File: src/rtl/music_sequencer.sv
// music_sequencer: steps through a registered note ROM at a fixed beat rate,
// drives the player's note code and lets a held keyboard key override it.
module music_sequencer #(
    parameter int TICK_DIV = 6_250_000,
    parameter int SONG_LEN = 138,
    parameter int ADDR_W   = 8
) (
    input  logic              ext_clk_25m,
    input  logic              ext_rst_n,
    input  logic              play_start,
    input  logic              play_stop,
    input  logic              pause_tgl,
    input  logic              loop_en,
    input  logic              key_valid,
    input  logic [3:0]        key_code,
    output logic [ADDR_W-1:0] rom_addr,
    input  logic [3:0]        rom_data,
    output logic [3:0]        audio_code,
    output logic              busy,
    output logic              song_done
);

    localparam int                TICK_W    = $clog2(TICK_DIV);
    localparam logic [TICK_W-1:0] TICK_LAST = TICK_W'(TICK_DIV - 1);
    localparam logic [ADDR_W-1:0] ADDR_LAST = ADDR_W'(SONG_LEN - 1);

    typedef enum logic [2:0] {
        S_IDLE,
        S_FETCH,
        S_LOAD,
        S_PLAY,
        S_PAUSE
    } state_t;

    state_t              r_state;
    state_t              w_next;
    logic [ADDR_W-1:0]   r_addr;
    logic [3:0]          r_note;
    logic [TICK_W-1:0]   r_tick;
    logic                r_pause_pend;
    logic [3:0]          r_audio;
    logic                r_song_done;

    logic                w_load_pause;
    logic                w_advance;
    logic                w_last_note;
    logic                w_song_end;
    logic [3:0]          w_audio_d;
    logic                w_busy;

    // A pause requested during FETCH/LOAD is applied when LOAD hands over.
    assign w_load_pause = r_pause_pend ^ pause_tgl;
    // End of a beat: a pause or a held key both hold the current tick.
    assign w_advance    = (r_state == S_PLAY) && !pause_tgl && !key_valid &&
                          (r_tick == TICK_LAST);
    assign w_last_note  = !(r_addr < ADDR_LAST);
    assign w_song_end   = w_advance && w_last_note && !loop_en && !play_stop;

    // State register.
    // NOTE: sequential state uses non-blocking assignments so every flop
    // samples pre-edge values regardless of process ordering.
    always_ff @(posedge ext_clk_25m or negedge ext_rst_n) begin
        if (!ext_rst_n) r_state <= S_IDLE;
        else            r_state <= w_next;
    end

    // Next-state decode; a stop overrides every other event.
    // NOTE: every combinational output gets a default first so no path
    // leaves it unassigned and a latch is never inferred.
    always_comb begin
        w_next = r_state;
        case (r_state)
            S_IDLE:  if (play_start) w_next = S_FETCH;
            S_FETCH: w_next = S_LOAD;
            S_LOAD:  w_next = w_load_pause ? S_PAUSE : S_PLAY;
            S_PLAY: begin
                if (pause_tgl)                        w_next = S_PAUSE;
                else if (w_advance && !w_last_note)   w_next = S_FETCH;
                else if (w_advance && loop_en)        w_next = S_FETCH;
                else if (w_advance)                   w_next = S_IDLE;
            end
            S_PAUSE: if (pause_tgl) w_next = S_PLAY;
            default: w_next = S_IDLE;
        endcase
        if (play_stop) w_next = S_IDLE;
    end

    // Output decode: keyboard first, silence when idle or paused, else the note.
    always_comb begin
        w_busy    = (r_state != S_IDLE);
        w_audio_d = r_note;
        if (key_valid)
            w_audio_d = key_code;
        else if (r_state == S_IDLE || r_state == S_PAUSE)
            w_audio_d = 4'd0;
    end

    // Song datapath: address, note, beat counter and pending pause.
    always_ff @(posedge ext_clk_25m or negedge ext_rst_n) begin
        if (!ext_rst_n) begin
            r_addr       <= '0;
            r_note       <= '0;
            r_tick       <= '0;
            r_pause_pend <= 1'b0;
        end else if (play_stop && r_state != S_IDLE) begin
            r_addr       <= '0;
            r_note       <= '0;
            r_tick       <= '0;
            r_pause_pend <= 1'b0;
        end else begin
            case (r_state)
                S_FETCH: if (pause_tgl) r_pause_pend <= ~r_pause_pend;
                S_LOAD: begin
                    r_note       <= rom_data;
                    r_tick       <= '0;
                    r_pause_pend <= 1'b0;
                end
                S_PLAY: begin
                    if (w_advance) begin
                        r_tick <= '0;
                        if (!w_last_note) begin
                            r_addr <= r_addr + ADDR_W'(1);
                        end else begin
                            r_addr <= '0;
                            if (!loop_en) r_note <= '0;
                        end
                    end else if (!pause_tgl && !key_valid) begin
                        r_tick <= r_tick + TICK_W'(1);
                    end
                end
                default: ;
            endcase
        end
    end

    // Registered outputs so the note changes cleanly on a clock edge.
    always_ff @(posedge ext_clk_25m or negedge ext_rst_n) begin
        if (!ext_rst_n) begin
            r_audio     <= 4'd0;
            r_song_done <= 1'b0;
        end else begin
            r_audio     <= w_audio_d;
            r_song_done <= w_song_end;
        end
    end

    assign rom_addr   = r_addr;
    assign audio_code = r_audio;
    assign busy       = w_busy;
    assign song_done  = r_song_done;

endmodule

File: config.mk
export PLATFORM = asap7
export DESIGN_NAME = music_sequencer
export DESIGN_NICKNAME = d
export VERILOG_FILES = /design/src/rtl/music_sequencer.sv
export SDC_FILE = /design/constraint.sdc
export NUM_CORES = 1
export LEC_CHECK = 0
export ABC_AREA = 1
export ABC_CLOCK_PERIOD_IN_PS = 245
export BUFFER_PORTS_ARGS = -buffer_cell BUFx3_ASAP7_75t_R
export CELL_PAD_IN_SITES_DETAIL_PLACEMENT = 0
export CELL_PAD_IN_SITES_GLOBAL_PLACEMENT = 1
export CORE_MARGIN = 1.2
export CORE_UTILIZATION = 30
export CORNER = BC
export DETAILED_ROUTE_END_ITERATION = 12
export PLACE_DENSITY = 0.57
export SYNTH_ARGS = -nofsm -noshare
export SYNTH_HDL_FRONTEND = slang
export SYNTH_SLANG_ARGS = --single-unit
File: constraint.sdc
# times in ps, capacitances in fF
create_clock -name ext_clk_25m -period 245 [get_ports ext_clk_25m]
set_input_delay 61.25 -clock ext_clk_25m [delete_from_list [all_inputs] [get_ports ext_clk_25m]]
set_output_delay 61.25 -clock ext_clk_25m [all_outputs]
set_load 3 [all_outputs]
# Word level (Yosys, flattened, before mapping)

Index checks and enable logic that the tools add are counted.

ROM bits: 0
Bits in writable memories: 0
Flip-flop bits (word level): 44
Logic and storage cells: 79
Output and inout bits: 14
Input port bits: 15
Memories kept: 0
Bits in latches: 0

Equality and inequality tests: 13
Reduce and logical (&&, ||, !) cells: 27
Bitwise gates (word level): 2
Multiply operators: 0
Add/sub/neg operators: 2
Magnitude comparators: 1
Shifts and indexed selects: 0
Div/mod/pow operators: 0
Mux-type cells: 27

Operators with widths:

| operator                                                                | number |
|---|---|
| 23-bit 2-to-1 mux                                                       | 3 |
| 23-bit case mux with 2 select lines                                     | 1 |
| 8-bit 2-to-1 mux                                                        | 4 |
| 3-bit 2-to-1 mux                                                        | 8 |
| 4-bit 2-to-1 mux                                                        | 6 |
| 23-bit by 1-bit adder with 23-bit output, second input constant         | 1 |
| 23-bit == test, second input constant                                   | 1 |
| 3-bit case mux with 5 select lines                                      | 1 |
| 1-bit logical AND                                                       | 10 |
| 3-bit by 2-bit inequality test with 1-bit output, second input constant | 3 |
| 3-bit inequality test, second input constant                            | 3 |
| 3-bit nonzero test                                                      | 3 |
| 8-bit by 1-bit adder with 8-bit output, second input constant           | 1 |
| 8-bit < comparator, second input constant                               | 1 |
| 4-bit case mux with 2 select lines                                      | 1 |
| 3-bit by 2-bit == test with 1-bit output, second input constant         | 2 |
| 6-bit by 4-bit inequality test with 1-bit output, second input constant | 1 |
| 2-bit AND reduction                                                     | 3 |
| 1-bit zero test                                                         | 5 |
| 4-bit by 2-bit inequality test with 1-bit output, second input constant | 1 |
| 4-bit AND reduction                                                     | 1 |
| 2-bit nonzero test                                                      | 2 |
| 3-bit by 1-bit == test with 1-bit output, second input constant         | 1 |
| 3-bit == test, second input constant                                    | 1 |
| other kinds (7)                                                         | 8 |

# Logic depth before layout (Yosys ltp)

Depth after elaboration: 10
Depth in mapped cells: 10
Depth with buffers taken out: 10

# Worst setup path before layout

Ideal clock, no wire load.

Kind: register to register
Start point: reg r_state[0]
End point: reg r_tick[4]
Cell stages (with the launch flop): 9
Buffers on the path: 1
Path slack: 22.7 ps
Arrival: 207.7 ps
Data required time: 230.3 ps
Library setup time: 14.7 ps
Period minus slack after synthesis: 222.3 ps
Cells stage by stage: DFFASRHQNx1 > INVx1 > NAND3x2 > NOR2x1 > NAND2x1 > OAI21x1 > AOI21x1 > BUFx6f > OA21x2

Longest elaborated chain between the ends: 7
Elaborated cells between the ends (all ways): 13
Those cells by class: eq/ne (3); mux (3); reduce/logical (7)

Ends and longest elaborated chain:

| what                                     | RTL line | text |
|---|---|---|
| start: declaration                       | 35       | `state_t r_state;` |
| start signal: assignment                 | 64       | `else r_state <= w_next;` |
| 3-bit by 2-bit == test with 1-bit output | 54, 111  |  |
| 1-bit logical AND (3 in a row)           | 54       | `assign w_advance = (r_state == S_PLAY) && !pause_tgl && !key_valid &&` |
| 23-bit 2-to-1 mux                        | 119      | `if (w_advance) begin` |
| 23-bit case mux with 2 select lines      | 111      | `case (r_state)` |
| 23-bit 2-to-1 mux                        | 105      | `end else if (play_stop && r_state != S_IDLE) begin` |
| end signal: assignment                   | 128      | `r_tick <= r_tick + TICK_W'(1);` |
| end: declaration                         | 39       | `logic [TICK_W-1:0] r_tick;` |

Parallel ways exist; a longest one is shown, timed or not.
A chain may end at the register's enable or synchronous reset.

# Worst setup path after layout

Start point: reg r_tick[1]
End point: reg r_tick[2]

Longest elaborated chain between the ends: 5
Elaborated cells between the ends (all ways): 9
Those cells by class: add/sub (1); eq/ne (2); mux (4); reduce/logical (2)

Ends and longest elaborated chain:

| what                                                                       | RTL line |
|---|---|
| 23-bit by 1-bit adder with 23-bit output or 23-bit == test (tied branches) | 128, 55 |
| 23-bit 2-to-1 mux or 1-bit logical AND (tied branches)                     | 127, 54 |
| 23-bit 2-to-1 mux                                                          | 119 |
| 23-bit case mux with 2 select lines                                        | 111 |
| 23-bit 2-to-1 mux                                                          | 105 |

Parallel ways exist; a longest one is shown, timed or not. The select of a mux whose other input is x is not followed.

==> impl_metrics.py <==
metrics = {
    "cells_and_area": {
        "fillers": 822,
        "layout-drive-gt1-share_pct": 21.59,
        "synthToLayoutAreaGrowth_pct": 18.01,
        "multi_input_area_um2": 28.64,
        "seqCellArea_um2": 16.68,
        "final_nets": 491,
        "diodes": 0,
    },
    "clock_network": {
        "htreeDepth": 2,
        "post_cts_resized": 0,
        "numCtsBuffers": 5,
        "clk_path_buf_depth": 2,
        "postCtsSetupRepairBufs": 0,
        "insertion_delay_ps": 45,
        "path_clk_slew_ps": 22,
        "cts_root_buf": "BUFx4",
        "cts_tree": "done",
        "clkSinkCount": 44,
        "ctsHoldBuffers": 0,
    },
    "timing": {
        "finalCritPeriodShare_pct": 95.04,
        "setup_slack_ps": 12.15,
        "hold_viol": 0,
        "setup_violations": 0,
        "min_period_ps": 232.8,
        "skew_ps": 3.416,
        "tns_ps": 0,
        "slew_violations": 0,
        "tightest_slew_ps": 115.3,
        "max_freq_mhz": 4295,
        "relSlewSlack_pct": 63.96,
        "rsz0062_at_grt": "false",
    },
    "yosys": {
        "synth_most_common_cell": "NAND2x1",
        "ys_seq_area_share_pct": 34.11,
        "ys_ff_latch": 44,
        "synth_warnings": 1,
        "ys_types": 31,
        "syn_inst": 387,
        "synth.area.top_cells": "DFFASRHQNx1, NAND2x1, NOR2x1",
        "avgSynthCellArea_um2": 0.1264,
        "netlist.area_leader.share_pct": 34.11,
        "synth-async-reset-ratio_pct": 100.0,
        "ys.flop_type": "DFFASRHQNx1",
        "synth_common_cells": "NAND2x1, INVx1, NOR2x1, DFFASRHQNx1, OAI21x1",
        "netlist_area_um2": 48.90,
        "synth_top_area_cell": "DFFASRHQNx1",
    },
    "setup_path": {
        "timing.rr.start": "r_tick[1]",
        "cp_top_family": "simple AND/OR/NAND/NOR gates",
        "slowest_delay_ps": 56,
        "crit_chain": "NOR2x2, NAND2x2, NOR2x1, NAND2x1, OAI21x1, AOI21x1, BUFx6f, NAND2x1, OAI21x1",
        "rrSetupSlack_ps": 12,
        "required_ps": 276,
        "r2r-end": "r_tick[2]",
        "crit_type": "flop to flop",
        "crit_buf_inv": 1,
        "r2r_cells": 9,
        "critPathArrivalTime_ps": 263,
        "critPathLaunchType": "flop",
        "crit_fanout": 15,
        "cp-end-kind": "flop",
        "critPathSlowestCell": "DFFASRHQNx1",
    },
    "route": {
        "drc": 0,
        "wirelength_um": 1010,
        "wl_per_cell_um": 1.775,
        "num_vias": 3375,
        "postRouteAntennaNets": 0,
        "viasPerCell": 5.931,
        "drt_iter0_drc": 62,
        "firstDrtPassIters": 2,
    },
    "place": {
        "place_ws_ps": 11.65,
        "hpwl_um": 798.1,
        "gp_congestion": 0.5485,
        "port_buffers": 28,
    },
    "die": {
        "io_pins": 29,
        "num_rows": 46,
        "die_h_um": 15.17,
        "die_area_um2": 230.0,
        "start_util_pct": 31.03,
        "die_w_um": 15.17,
        "core-area_um2": 157.6,
    },
    "worst_hold_path": {
        "holdPathEnd": "r_state[2]",
        "whs_path_depth": 2,
        "worstHoldStart": "play_stop",
        "hold_path_class": "input pin to flop",
    },
    "global_routing": {
        "grt_pass1_wl_um": 1632,
        "grt_max_degree": 45,
        "grt_pass1_vias": 3258,
        "gr-total-overflow": 0,
        "grt_usage_pct": 5.639,
    },
    "power": {
        "switching_share_pct": 44.56,
        "pwr-share-seq_pct": 31.5,
        "intPower_uw": 477.7,
        "power_frac_comb_pct": 48.2,
        "p_leak_uw": 0.02905,
        "ir_worst_vdd_mv": 3.751,
        "power.density_mw_per_mm2": 14930,
        "p_sw_uw": 383.9,
        "pwr-share-clk_pct": 20.2,
    },
    "flow_run": {
        "cap_violations": 0,
    },
    "outcome": {
        "status": "completed",
    },
}
[flip-flops by register name, indices dropped and copies added (netlist names)]
signal	cells
song_done	1
r_pause_pend	1
r_tick	23
rom_addr	8
r_note	4
r_state	3
audio_code	4
[cells by family after synthesis]
| group | after synthesis | synth area share, % |
|---|---|---|
| flip-flops | 44 | 34.11 |
| XOR/XNOR | 10 | 3.280 |
| AND/OR/NAND/NOR | 190 | 38.46 |
| buffers and inverters | 70 | 7.245 |
| AO/OA/AOI/OAI | 72 | 16.82 |
| other | 1 | 0.08945 |
[routing by layer]
layer | part of all wire [%] | wire length, um | up-vias | GRT usage, %
M1 | - | - | 1351 | -
M2 | 44 | 442 | 1899 | 12.87
M3 | 48 | 488 | 101 | 11.31
M4 | 4.5 | 45 | 24 | 1.512
M5 | 3.3 | 33 | 0 | 1.719
M6 | 0 | 0 | 0 | 0
M7 | 0 | 0 | - | 0
[how the worst max path moves through the flow]
stage	startpoint	end	slack, ps	cells past startpoint
after floorplan	r_state[0]	r_tick[4]	23	8
after global placement	r_tick[0]	r_tick[17]	16	8
after detailed placement	pause_tgl	r_tick[14]	12	10
after CTS	r_state[2]	busy	13	4
after global routing	r_tick[0]	r_tick[14]	4	9
final	r_tick[1]	r_tick[2]	12	9
[placed cells by master, fill, tap and decap left out, types with 5 or more instances in the layout]
cell	count
NAND2x1	68
INVx1	60
NOR2x1	54
BUFx3	45
DFFASRHQNx1	44
TIEHIx1	44
OAI21x1	25
AOI21x1	24
AND3x1	17
AND2x2	15
NOR3x1	10
AO21x1	9
XOR2x2	8
OA21x2	8
NOR2x2	7
NAND3x1	7
OR4x1	5
BUFx4	5
[power groups by stage]
| stage | logic (uW) | registers [uW] | clock network (uW) |
|---|---|---|---|
| floorplan | 340 | 270 | 0 |
| global placement | 419 | 278 | 0 |
| detailed placement | 419 | 278 | 0 |
| CTS | 420 | 272 | 181 |
| global route | 437 | 274 | 189 |
| finish | 416 | 272 | 174 |
[area by class of cell]
class | count | area share [%]
well taps | 92 | 4.649
flip-flops and latches | 44 | 28.90
multi-input cells | 272 | 49.62
clock buffers | 6 | 1.187
repair buffers | 46 | 7.074
clock inverters | 2 | 0.3032
inverters | 63 | 4.927
tie cells | 44 | 3.335
[metrics by stage]
stage	area [um^2]	total power, uW	hold slack [ps]	util [%]	std cells
2_1_floorplan	50.78	610.1	39.54	-	430
3_3_place_gp	56.85	697.0	40.98	36.07	561
3_5_place_dp	56.85	697.2	41.78	36.07	561
4_1_cts	57.71	873.3	18.98	36.61	569
5_1_grt	57.71	900.6	18.23	36.61	569
6_report	57.71	861.7	20.66	36.61	569
No activity file was read; power rests on OpenSTA's default activity.
